### config.mk
export PLATFORM = asap7
export DESIGN_NAME = risc_control_unit
export DESIGN_NICKNAME = d
export VERILOG_FILES = /design/src/rtl/risc_control_unit.sv
export SDC_FILE = /design/constraint.sdc
export NUM_CORES = 1
export LEC_CHECK = 0
export ABC_AREA = 1
export BUFFER_PORTS_ARGS = -buffer_cell BUFx2_ASAP7_75t_R
export CAP_MARGIN = 20
export CORE_UTILIZATION = 47
export CORNER = WC
export CTS_CLUSTER_SIZE = 8
export DETAILED_ROUTE_END_ITERATION = 16
export HOLD_SLACK_MARGIN = 3.0
export PLACE_DENSITY = 0.77
export SYNTH_ARGS = -nofsm -noshare
export SYNTH_HDL_FRONTEND = slang
export SYNTH_SLANG_ARGS = --single-unit
export TNS_END_PERCENT = 20
### constraint.sdc
# times in ps, capacitances in fF
create_clock -name clock -period 520 [get_ports clock]
set_input_delay 104 -clock clock [delete_from_list [all_inputs] [get_ports clock]]
set_output_delay 104 -clock clock [all_outputs]
set_load 2 [all_outputs]
### src/rtl/risc_control_unit.sv
// rtl/risc_control_unit.sv - Moore control FSM sequencing fetch/execute strobes for a small RISC datapath
module risc_control_unit #(
    parameter int unsigned MEM_WAIT = 0
) (
    input  logic        clock,
    input  logic        reset,
    input  logic        stop,
    input  logic [31:0] ir,
    output logic        run,
    output logic [18:0] ctrl,
    output logic [4:0]  alu_op,
    output logic        instr_done
);

    localparam int B_PCOUT   = 0;
    localparam int B_INCPC   = 1;
    localparam int B_MARIN   = 2;
    localparam int B_READ    = 3;
    localparam int B_WRITE   = 4;
    localparam int B_MDRIN   = 5;
    localparam int B_MDROUT  = 6;
    localparam int B_IRIN    = 7;
    localparam int B_GRA     = 8;
    localparam int B_GRB     = 9;
    localparam int B_GRC     = 10;
    localparam int B_RIN     = 11;
    localparam int B_ROUT    = 12;
    localparam int B_BAOUT   = 13;
    localparam int B_COUT    = 14;
    localparam int B_YIN     = 15;
    localparam int B_ZIN     = 16;
    localparam int B_ZLOWOUT = 17;
    localparam int B_CLEAR   = 18;

    localparam logic [3:0] WAIT_LAST = 4'(MEM_WAIT);

    typedef enum logic [3:0] {
        S_RST  = 4'd0,
        S_T0   = 4'd1,
        S_T1   = 4'd2,
        S_T2   = 4'd3,
        S_T3   = 4'd4,
        S_T4   = 4'd5,
        S_T5   = 4'd6,
        S_T6   = 4'd7,
        S_T7   = 4'd8,
        S_HALT = 4'd9
    } state_t;

    state_t     state_q, state_d;
    logic [3:0] wait_q, wait_d;

    logic [4:0] opcode;
    logic       is_alu_r, is_alu_i, is_ld, is_st, is_halt, is_mem;
    logic       wait_done;

    assign opcode    = ir[31:27];
    assign is_alu_r  = (opcode <= 5'h0B);
    assign is_alu_i  = (opcode == 5'h0C) || (opcode == 5'h0D) || (opcode == 5'h0E);
    assign is_ld     = (opcode == 5'h10);
    assign is_st     = (opcode == 5'h11);
    assign is_halt   = (opcode == 5'h1B);
    assign is_mem    = is_ld || is_st;
    assign wait_done = (wait_q == WAIT_LAST);

    // The wait counter only advances while parked in a wait state; every transition clears it.
    always_comb begin
        state_d = S_RST;
        wait_d  = 4'd0;
        case (state_q)
            S_RST:  state_d = S_T0;
            S_T0:   state_d = stop ? S_HALT : S_T1;
            S_T1: begin
                if (wait_done) begin
                    state_d = S_T2;
                end else begin
                    state_d = S_T1;
                    wait_d  = wait_q + 4'd1;
                end
            end
            S_T2:   state_d = S_T3;
            S_T3: begin
                if (is_alu_r || is_alu_i || is_mem) state_d = S_T4;
                else if (is_halt)                   state_d = S_HALT;
                else                                state_d = S_T0;
            end
            S_T4:   state_d = S_T5;
            S_T5:   state_d = is_mem ? S_T6 : S_T0;
            S_T6: begin
                if (is_ld && !wait_done) begin
                    state_d = S_T6;
                    wait_d  = wait_q + 4'd1;
                end else if (is_mem) begin
                    state_d = S_T7;
                end else begin
                    state_d = S_T0;
                end
            end
            S_T7: begin
                if (is_st && !wait_done) begin
                    state_d = S_T7;
                    wait_d  = wait_q + 4'd1;
                end else begin
                    state_d = S_T0;
                end
            end
            S_HALT: state_d = S_HALT;
            default: state_d = S_RST;
        endcase
    end

    always_ff @(posedge clock) begin
        if (reset) begin
            state_q <= S_RST;
            wait_q  <= 4'd0;
        end else begin
            state_q <= state_d;
            wait_q  <= wait_d;
        end
    end

    always_comb begin
        ctrl       = 19'd0;
        alu_op     = 5'h00;
        instr_done = 1'b0;
        case (state_q)
            S_RST: ctrl[B_CLEAR] = 1'b1;
            S_T0: begin
                ctrl[B_PCOUT] = 1'b1;
                ctrl[B_MARIN] = 1'b1;
                ctrl[B_INCPC] = 1'b1;
            end
            S_T1: begin
                ctrl[B_READ]  = 1'b1;
                ctrl[B_MDRIN] = 1'b1;
            end
            S_T2: begin
                ctrl[B_MDROUT] = 1'b1;
                ctrl[B_IRIN]   = 1'b1;
            end
            S_T3: begin
                if (is_alu_r || is_alu_i) begin
                    ctrl[B_GRB]  = 1'b1;
                    ctrl[B_ROUT] = 1'b1;
                    ctrl[B_YIN]  = 1'b1;
                end else if (is_mem) begin
                    ctrl[B_GRB]   = 1'b1;
                    ctrl[B_BAOUT] = 1'b1;
                    ctrl[B_YIN]   = 1'b1;
                end else begin
                    instr_done = 1'b1;
                end
            end
            S_T4: begin
                if (is_alu_r) begin
                    ctrl[B_GRC]  = 1'b1;
                    ctrl[B_ROUT] = 1'b1;
                    ctrl[B_ZIN]  = 1'b1;
                    alu_op       = opcode;
                end else if (is_alu_i || is_mem) begin
                    ctrl[B_COUT] = 1'b1;
                    ctrl[B_ZIN]  = 1'b1;
                    // Immediate forms reuse the register-form ALU encodings: add, and, or.
                    if (opcode == 5'h0D)      alu_op = 5'h02;
                    else if (opcode == 5'h0E) alu_op = 5'h03;
                    else                      alu_op = 5'h00;
                end
            end
            S_T5: begin
                ctrl[B_ZLOWOUT] = 1'b1;
                if (is_mem) begin
                    ctrl[B_MARIN] = 1'b1;
                end else begin
                    ctrl[B_GRA] = 1'b1;
                    ctrl[B_RIN] = 1'b1;
                    instr_done  = 1'b1;
                end
            end
            S_T6: begin
                ctrl[B_MDRIN] = 1'b1;
                if (is_ld) begin
                    ctrl[B_READ] = 1'b1;
                end else begin
                    ctrl[B_GRA]  = 1'b1;
                    ctrl[B_ROUT] = 1'b1;
                end
            end
            S_T7: begin
                if (is_ld) begin
                    ctrl[B_MDROUT] = 1'b1;
                    ctrl[B_GRA]    = 1'b1;
                    ctrl[B_RIN]    = 1'b1;
                    instr_done     = 1'b1;
                end else begin
                    ctrl[B_WRITE] = 1'b1;
                    instr_done    = wait_done;
                end
            end
            default: ;
        endcase
    end

    assign run = (state_q != S_RST) && (state_q != S_HALT);

endmodule

Yosys cells after proc, flatten, opt, wreduce, memory -nomap -nowiden
Index checks and enable logic that the tools add are counted.

storage, ports and cells
  register bits after elaboration = 8
  bits in latches = 0
  RAM bits = 0
  ROM bits = 0
  bits of input ports = 35
  output and inout port bits = 26
  word-level logic and storage cells = 83
  memories kept = 0

cells by class
  add/sub/neg operators = 1
  multipliers = 0
  divide/modulo/power cells = 0
  magnitude comparators = 1
  equal/unequal tests = 16
  shift operators = 0
  mux-type cells = 49
  bitwise gates (word level) = 0
  reductions and logical operators = 14

operator list
  cell                   number
  $pmux W4 S10           1
  $mux W4                9
  $mux W1                24
  $mux W5                4
  $eq A4 B3 Y1 const B   4
  $eq A5 B4 Y1 const B   3
  $eq A5 B5 Y1 const B   3
  $pmux W4 S3            1
  $pmux W1 S3            3
  $eq A4 B2 Y1 const B   2
  $eq A4 B4 Y1 const B   2
  $logic_not A4 Y1       2
  $pmux W1 S2            4
  $logic_or A1 B1 Y1     6
  $le A5 B4 Y1 const B   1
  $add A4 B1 Y4 const B  1
  $eq A4 B1 Y1 const B   1
  $mux W2                2
  $ne A4 B4 Y1 const B   1
  $reduce_bool A4 Y1     1
  $logic_and A1 B1 Y1    3
  $mux W3                1
  $reduce_or A2 Y1       1
  $logic_not A1 Y1       1

Depth between registers and ports, before layout
Gate-level depths: netlist of run 1.

  word-level depth = 7
  depth in mapped cells = 7
  mapped depth without buffers = 7

Worst setup path before layout of run 1
No wires, ideal clock.

  kind = flip-flop to output port
  start point = reg state_q[3]
  end point = out ctrl[12]
  data arrival time = 327.3 ps
  required time = 416.0 ps
  slack = 88.7 ps
  stages on the path, launching flop included = 8
  path buffers = 0
  path through = DFFHQNx1 > INVx2 > NOR2x2 > NAND2x1 > NOR2x1 > NAND2x1 > OA21x2 > NAND2x1

between the ends
  cells in the longest elaborated chain, start to end = 2
  elaborated cells between the ends (all ways) = 4
  classes of those cells = eq/ne: 3; mux: 1

ends and longest elaborated chain
  item                    RTL line  RTL
  from (decl)             50        state_t state_q, state_d;
  from (signal assigned)  117       state_q <= state_d;
  $eq A4 B3 Y1            126       case (state_q)
  $pmux W1 S3 (*)         126
  to (decl)               10        output logic [18:0] ctrl,

Mark *: on every way between the ends. The rest lies on a longest branch, timed or not.

Final worst setup path of run 1
  start point = reg state_q[0]
  end point = out instr_done

between the ends
  cells in the longest elaborated chain, start to end = 2
  elaborated cells between the ends (all ways) = 4
  classes of those cells = eq/ne: 3; mux: 1

ends and longest elaborated chain
  item                                          RTL line  RTL
  $eq A4 B4 Y1 or $eq A4 B3 Y1 (tied branches)  126
  $pmux W1 S3 (*)                               126
  to (decl)                                     12        output logic instr_done

Marks and branches as above.

==> flow_summary.yaml, run 1 <==
status:
  status: "complete, no violations"
floorplan:
  core_area_sq_um: 30.3
  die_x_microns: 7.68
  die_y_microns: 7.68
  num_rows: 20
  start_util_pct: 50.0
  ioPinCount: 61
  die_area_sq_um: 59.0
clock_tree:
  cts_buffers: 3
  worstSkewPairLatency_ps: 55
  cts_htree_levels: 1
  path_clk_slew_ps: 24
  clock-sinks: 8
  cts_tree: "done"
  root_buffer: "BUFx2"
  cts_buffer_depth: 2
synthesis:
  yosysTopAreaCell: "DFFHQNx1"
  async_reset_ff_share_pct: 0
  ys.flop_type: "DFFHQNx1"
  netlist_area_sq_um: 15.2
  syn_nets: 176
  synth_cell_types: 28
  synthTopCellsByArea: "DFFHQNx1 15%, NAND2x1 13%, NOR2x1 13%"
  syn_area_per_cell_sq_um: 0.108
  netlist_instances: 141
  synth-seq-cells: 8
  synth_top_area_share_pct: 15.4
  yosysSeqAreaShare_pct: 15.4
  ys_warn_count: 1
placement:
  placed_cells: 210
  place_ws_ps: 37.7
  globalplace.congestion: 0.477
  port_buffers: 32
  hpwl_microns: 254
final_layout:
  antenna_cells: 0
  multi_input_area_sq_um: 11.1
  fillerInstances: 183
  final_nets: 214
  stdcell_count: 217
  layout_commonest_cell: "BUFx2"
  final_cell_mix: "39 x BUFx2, 23 x NOR2x1, 21 x NAND2x1"
  seqCellArea_sq_um: 2.33
  drive_gt1_share_pct: 40.1
  syn_to_final_growth_pct: 25.5
timing:
  fmax_mhz: 2000
  setup_tns_ps: 0
  setup_viol: 0
  fin_skew_ps: 3.75
  worst_pin_slew_ps: 115
  finalCriticalPeriod_ps: 501
  maxSlewViolCount: 0
  setup_slack_ps: 19.2
  hold_viol_final: 0
  rsz0062_at_grt: "false"
  period_share_pct: 96.3
  max-slew-margin-rel_pct: 64.1
route:
  drt-total-wl_microns: 287
  via_per_inst: 5.41
  vias: 1174
  first_pass_iters: 2
  ant_nets: 0
  drt_iter0_markers: 7
  wl_per_cell_microns: 1.32
  drc: 0
critical_path:
  setup.worst_path.class: "flip-flop to output port"
  r2r_start: "state_q[2]"
  crit_start: "state_q[0]"
  cp_max_fo: 4
  critPathArrivalTime_ps: 397
  r2r_end: "wait_q[3]"
  end_kind: "output port"
  reg2reg_setup_slack_ps: 158
  critPathLaunchType: "flip-flop"
  r2r_cells: 8
  cp.required_ps: 416
global_routing:
  grt_pass1_wl_microns: 480
  grt_overflow_total: 0
  grt_usage_pct: 6.18
  grt_pass1_vias: 1166
  grt_max_degree: 7
pwr:
  ir_worst_vdd_uv: 2550
  leakage_nw: 249
  powerDensity_mw_per_mm2: 3010
job:
  drv_cap: 0
worst_hold_path:
  hp-class: "primary input to flip-flop"
  hold_end: "wait_q[3]"
  min_from: "reset"
  hold_path_depth: 4
## cell families after synthesis
kind of cell	after synthesis	synth area share, %
flip-flops	8	15.4
AO/OA/AOI/OAI	25	20.5
other	1	0.288
buffers and inverters	32	11.9
XOR/XNOR	3	3.17
AND/OR/NAND/NOR	72	48.8
## synth_stat cells (all sizes together) (3+ instances only)
cell type and n:
NAND2 25, INV 27, AO21 3, XOR2 3
AOI21 9, OAI21 5, AOI211 4, BUF 5
NOR2 27, AND2 9, DFFHQN 8, NAND3 3
NOR3 3, AND3 4
## registers in the layout, summed over array words and instances (netlist names)
register  cells
wait_q        4
state_q       4
## critical path, stage by stage (launching register included)
cell and delay (ps):
DFFHQNx1 95, BUFx3 43, AND2x2 37, AND2x2 39, INVx1 22, NOR2x1 26, INVx1 23, NAND3x1 18
BUFx2 38
## worst max path at each step
| stage | slack [ps] | cells after the start | endpoint |
|---|---|---|---|
| floorplan | 89 | 7 | ctrl[12] |
| global placement | 40 | 9 | instr_done |
| detailed placement | 38 | 9 | instr_done |
| CTS | 7 | 8 | ctrl[12] |
| global route | 7 | 8 | instr_done |
| finish | 19 | 8 | instr_done |
## where the power goes
group          leakage (nW)  total, mW  internal, mW  switching, mW
logic                   225     0.0315        0.0122         0.0190
registers              20.8     0.0169        0.0160       0.000848
clock network          2.83    0.00906       0.00457        0.00448
## per-stage QoR
step                util, %  hold slack (ps)  power [mW]  instance area [sq um]
floorplan                 -              109      0.0402                   15.2
global placement       60.6              113      0.0467                   18.4
detailed placement     60.6              114      0.0471                   18.4
CTS                    62.2              102      0.0575                   18.9
global route           62.8              106      0.0598                   19.0
finish                 62.8              101      0.0574                   19.0
## layer usage
| layer | wire length [microns] | GRT usage, % | vias to the layer above |
|---|---|---|---|
| M2 | 100 | 11.5 | 601 |
| M5 | 14 | 2.31 | 0 |
| M4 | 20 | 2.12 | 22 |
| M6 | 0 | 0 | 0 |
| M1 | - | - | 503 |
| M7 | 0 | 0 | - |
| M3 | 152 | 13.9 | 48 |
## what timing repair did
action | in CTS | in global routing
setup buffers | 3 | 1
pin swaps | 0 | 2
hold buffers | 0 | 0
gates resized for setup | 0 | 2
gates cloned | 0 | 0
endpoints found under the setup margin | 1 | 1
## cell type report
class                      instances  share of cell area, %
timing repair buffer              38                   14.7
multi-input combinational        100                   58.3
tie                                1                  0.230
sequential                         8                   12.3
clock buffer                       3                   1.15
tap                               40                   6.13
inverter                          27                   7.20
Power figures use the tool's default switching activity.
==> run 2, diff against run 1 <==
--- a/config.mk
+++ b/config.mk
@@ -13,7 +13,7 @@
 export CTS_CLUSTER_SIZE = 8
 export DETAILED_ROUTE_END_ITERATION = 16
 export HOLD_SLACK_MARGIN = 3.0
-export PLACE_DENSITY = 0.77
+export PLACE_DENSITY = 0.85
 export SYNTH_ARGS = -nofsm -noshare
 export SYNTH_HDL_FRONTEND = slang
 export SYNTH_SLANG_ARGS = --single-unit
==> run 2 against run 1 <==
Net effect:
- clock-buffer cell count did not move
- sequential power barely moved
- flip-flop and latch count did not move
- global-route usage rose by 0.81 points
- via count rose by 2.9%
- final cell count did not move
- clock skew fell by 0.051 ps
- register-to-register slack got worse by 18 ps
- routed wire length rose by 9.4%
- die area did not move
- final area fell by 0.46%
- clock power rose by 2.8%
==> flow_summary.yaml, run 2 (same netlist as run 1, synthesis figures left out) <==
status:
  status: "complete, no violations"
route:
  drc: 0
  first_pass_iters: 3
  route.m4.wl_microns: 34
  drt-m2-wl_microns: 113
  via_per_inst: 5.57
  wl_per_cell_microns: 1.45
  wl_m3_microns: 154
  drt-total-wl_microns: 314
  drt_iter0_markers: 8
  vias: 1208
  top_layer_used: "M5"
  ant_nets: 0
clock_tree:
  root_buffer: "BUFx2"
  worstSkewPairLatency_ps: 55
  cts_buffers: 3
  postCtsHoldBufs: 0
  clock-sinks: 8
  cts_tree: "done"
  path_clk_slew_ps: 24
  cts_buffer_depth: 2
  cts_htree_levels: 1
global_routing:
  grt_pass1_wl_microns: 528
  grt_overflow_total: 0
  grt_max_degree: 7
  grt_usage_pct: 6.99
  grt_pass1_vias: 1191
pwr:
  switching_power_mw: 0.0245
  power_frac_clock_pct: 16.3
  powerDensity_mw_per_mm2: 3010
  ir_worst_vdd_uv: 1610
  p_int_mw: 0.0323
  seqPwrFrac_pct: 29.7
  leakage_nw: 248
  p_comb_share_pct: 54.0
  swShare_pct: 43.0
critical_path:
  setup.worst_path.class: "flip-flop to output port"
  cp_max_fo: 4
  critPathLaunchType: "flip-flop"
  critPathArrivalTime_ps: 394
  end_kind: "output port"
  r2r_cells: 8
  cp.required_ps: 416
final_layout:
  drive_gt1_share_pct: 39.5
  final_cell_mix: "41 x BUFx2, 23 x NOR2x1, 22 x NAND2x1"
  largestRegisters: "state_q x4, wait_q x4"
  syn_to_final_growth_pct: 24.9
  final_nets: 214
  layout_commonest_cell: "BUFx2"
  antenna_cells: 0
timing:
  max-slew-margin-rel_pct: 64.2
  worst_pin_slew_ps: 115
  fmax_mhz: 2010
  maxSlewViolCount: 0
  period_share_pct: 95.8
  setup_tns_ps: 0
  finalCriticalPeriod_ps: 498
  hold_viol_final: 0
  hold_slack_ps: 102
  setup_viol: 0
  fin_skew_ps: 3.70
  rsz0062_at_grt: "false"
job:
  drv_cap: 0
placement:
  hpwl_microns: 273
  port_buffers: 32
  globalplace.congestion: 0.541
floorplan:
  die_area_sq_um: 59.0
  die_y_microns: 7.68
  num_rows: 20
  core_area_sq_um: 30.3
  die_x_microns: 7.68
  start_util_pct: 50.0
  ioPinCount: 61
worst_hold_path:
  hold_path_depth: 4
  hp-class: "primary input to flip-flop"
-- run 2: cell types whose count changed in the layout (fill, tap and decap cells not counted) --
cell     before  now
BUFx3         2    0
NAND2x2       4    3
BUFx2        39   41
NAND2x1      21   22
-- run 2: layout make-up --
cell class | instances | area [sq um]
Multi-Input combinational cell | 100 | 11.1
Sequential cell | 8 | 2.33
Tie cell | 1 | 0.0437
Clock buffer | 3 | 0.219
Tap cell | 40 | 1.17
Fill cell | 170 | 11.4
Timing Repair Buffer | 38 | 2.77
Inverter | 27 | 1.37
-- run 2: per-layer routing --
layer | track usage (%) | vias up
M3 | 14.0 | 52
M1 | - | 503
M4 | 3.32 | 15
M6 | 0 | 0
M5 | 2.60 | 0
M7 | 0 | -
M2 | 14.1 | 638
-- run 2: critical path, cell delays in order (launching register included) --
cell and delay (ps):
DFFHQNx1 87, INVx2 29, NOR2x2 25, NAND2x1 38, NOR2x1 37, NAND2x2 36
OA21x2 39, NAND2x1 13, BUFx2 34
-- run 2: through the flow --
step | cell area [sq um] | instances | power, mW | setup WS, ps | utilization, %
finish | 19.0 | 217 | 0.0571 | 22.1 | 62.5
global route | 19.0 | 217 | 0.0596 | 3.28 | 62.5
CTS | 18.7 | 215 | 0.0572 | 6.28 | 61.8
global placement | 18.5 | 211 | 0.0471 | 38.8 | 60.9
floorplan | 15.2 | 141 | 0.0402 | 88.7 | -
detailed placement | 18.5 | 211 | 0.0478 | 35.3 | 60.9
-- run 2: timing repair --
action | in CTS | in global routing
setup buffers | 1 | 2
setup endpoints to repair | 1 | 1
pin swaps | 0 | 1
hold endpoints to repair | 0 | 0
gates resized for setup | 0 | 1
-- run 2: final timing paths --
check | endpoint | startpoint | slack [ps]
worst max-delay path | ctrl[12] | state_q[1] | 22
worst min-delay path | wait_q[3] | reset | 102
worst max register to register | wait_q[3] | state_q[0] | 140
worst min register to register | wait_q[0] | wait_q[0] | 115
-- run 2: power by group through the flow --
stage	Sequential [mW]	Clock (mW)	Combinational, mW
after global placement	0.0176	0	0.0295
after CTS	0.0169	0.00956	0.0307
final	0.0170	0.00931	0.0309
after global routing	0.0170	0.0103	0.0324
after detailed placement	0.0176	0	0.0302
after floorplan	0.0185	0	0.0217
==> run 3, diff against run 2 <==
--- a/config.mk
+++ b/config.mk
@@ -6,7 +6,7 @@
 export NUM_CORES = 1
 export LEC_CHECK = 0
 export ABC_AREA = 1
-export BUFFER_PORTS_ARGS = -buffer_cell BUFx2_ASAP7_75t_R
+export BUFFER_PORTS_ARGS = -buffer_cell BUFx4_ASAP7_75t_R
 export CAP_MARGIN = 20
 export CORE_UTILIZATION = 47
 export CORNER = WC
==> run 3 against run 2 <==
Net effect:
- global-route usage about the same
- worst hold slack improved by 6.0 ps
- non-clock buffer count up 1
- sequential power about the same
- flip-flop and latch count unchanged
- largest cell class unchanged
- largest power group unchanged
==> flow_summary.yaml, run 3 (same netlist as run 1, synthesis figures left out) <==
status:
  status: "complete, no violations"
pwr:
  switching_power_mw: 0.0247
  ir_worst_vdd_uv: 1760
  seqPwrFrac_pct: 28.0
  leakage_nw: 299
  power_frac_clock_pct: 15.4
  p_comb_share_pct: 56.6
  p_int_mw: 0.0354
  powerDensity_mw_per_mm2: 3010
  swShare_pct: 41.0
route:
  ant_nets: 0
  drt_iter0_markers: 15
  wl_per_cell_microns: 1.45
  via_per_inst: 5.46
  vias: 1190
  drc: 0
  drt-total-wl_microns: 316
  first_pass_iters: 4
critical_path:
  cp.required_ps: 416
  critPathArrivalTime_ps: 399
  cp_max_fo: 4
  end_kind: "output port"
  setup.worst_path.class: "flip-flop to output port"
  critPathLaunchType: "flip-flop"
global_routing:
  grt_usage_pct: 6.99
  grt_pass1_vias: 1241
  grt_max_degree: 7
  grt_overflow_total: 0
  grt_pass1_wl_microns: 539
floorplan:
  start_util_pct: 50.0
  die_y_microns: 7.68
  die_area_sq_um: 59.0
  num_rows: 20
  ioPinCount: 61
  die_x_microns: 7.68
  core_area_sq_um: 30.3
timing:
  hold_viol_final: 0
  rsz0062_at_grt: "false"
  setup_slack_ps: 17.2
  worst_pin_slew_ps: 119
  period_share_pct: 96.7
  fmax_mhz: 1990
  fin_skew_ps: 2.67
  hold_slack_ps: 108
  setup_tns_ps: 0
  setup_viol: 0
  finalCriticalPeriod_ps: 503
  maxSlewViolCount: 0
  max-slew-margin-rel_pct: 62.7
final_layout:
  fin_area_sq_um: 20.0
  final_cell_mix: "32 x BUFx4, 23 x NOR2x1, 22 x NAND2x1"
  seqCellArea_sq_um: 2.33
  layout_commonest_cell: "BUFx4"
  antenna_cells: 0
  syn_to_final_growth_pct: 32.1
  multi_input_area_sq_um: 11.1
  largestRegisters: "state_q x4, wait_q x4"
  fillerInstances: 158
  final_nets: 215
  fin_util_pct: 66.1
  drive_gt1_share_pct: 39.9
clock_tree:
  clock-sinks: 8
  root_buffer: "BUFx2"
  path_clk_slew_ps: 24
  cts_buffers: 3
  worstSkewPairLatency_ps: 55
  cts_tree: "done"
  cts_buffer_depth: 2
  cts_htree_levels: 1
placement:
  place_area_sq_um: 19.5
  place_ws_ps: 34.1
  globalplace.congestion: 0.547
  hpwl_microns: 276
  port_buffers: 32
worst_hold_path:
  hp-class: "primary input to flip-flop"
job:
  drv_cap: 0
## run 3: cell count changes in the layout (fill, tap and decap cells not counted)
cell	change
BUFx2	-33
BUFx4	+32
BUFx3	+1
BUFx6f	+1
## run 3: repair_timing
| item | in CTS | in global routing |
|---|---|---|
| pin swaps | 1 | 0 |
| endpoints found under the hold margin | 0 | 0 |
| setup buffers | 1 | 1 |
| gates resized for setup | 0 | 2 |
| setup endpoints to repair | 1 | 5 |
| hold buffers | 0 | 0 |
## run 3: layout make-up
class / instances / share of cell area, %
clock buffer: 3 / 1.09
inverter: 27 / 6.84
multi-input combinational: 100 / 55.1
sequential: 8 / 11.6
tap: 40 / 5.82
tie: 1 / 0.218
timing repair buffer: 39 / 19.3
## run 3: final timing paths
check / from / to / slack (ps) / cells past startpoint
min reg2reg: wait_q[0] / wait_q[0] / 114 / 2
max: state_q[1] / instr_done / 17 / 8
max reg2reg: state_q[0] / wait_q[3] / 143 / 8
min: reset / wait_q[3] / 108 / 4
## run 3: power by group through the flow
stage / Combinational [mW] / Clock (mW) / Sequential [mW]
CTS: 0.0338 / 0.00947 / 0.0170
floorplan: 0.0217 / 0 / 0.0185
finish: 0.0342 / 0.00931 / 0.0169
detailed placement: 0.0336 / 0 / 0.0174
global placement: 0.0331 / 0 / 0.0174
global route: 0.0356 / 0.00997 / 0.0171
## run 3: routing by layer
metal / track usage (%) / vias to the layer above / routed length [microns]
M1: - / 505 / -
M2: 14.4 / 607 / 121
M3: 14.1 / 60 / 150
M4: 3.11 / 18 / 30
M5: 2.53 / 0 / 14
M6: 0 / 0 / 0
M7: 0 / - / 0
## run 3: critical path, stage by stage (launching register included)
cell	delay, ps
DFFHQNx1	88
BUFx2	45
AND2x2	39
AND2x2	40
INVx1	21
NOR2x1	24
INVx1	22
NAND3x1	18
BUFx4	46
## run 3: through the flow
stage	cells	power, mW
after global routing	218	0.0626
after detailed placement	213	0.0511
after CTS	217	0.0603
final	218	0.0604
after floorplan	141	0.0402
after global placement	213	0.0505
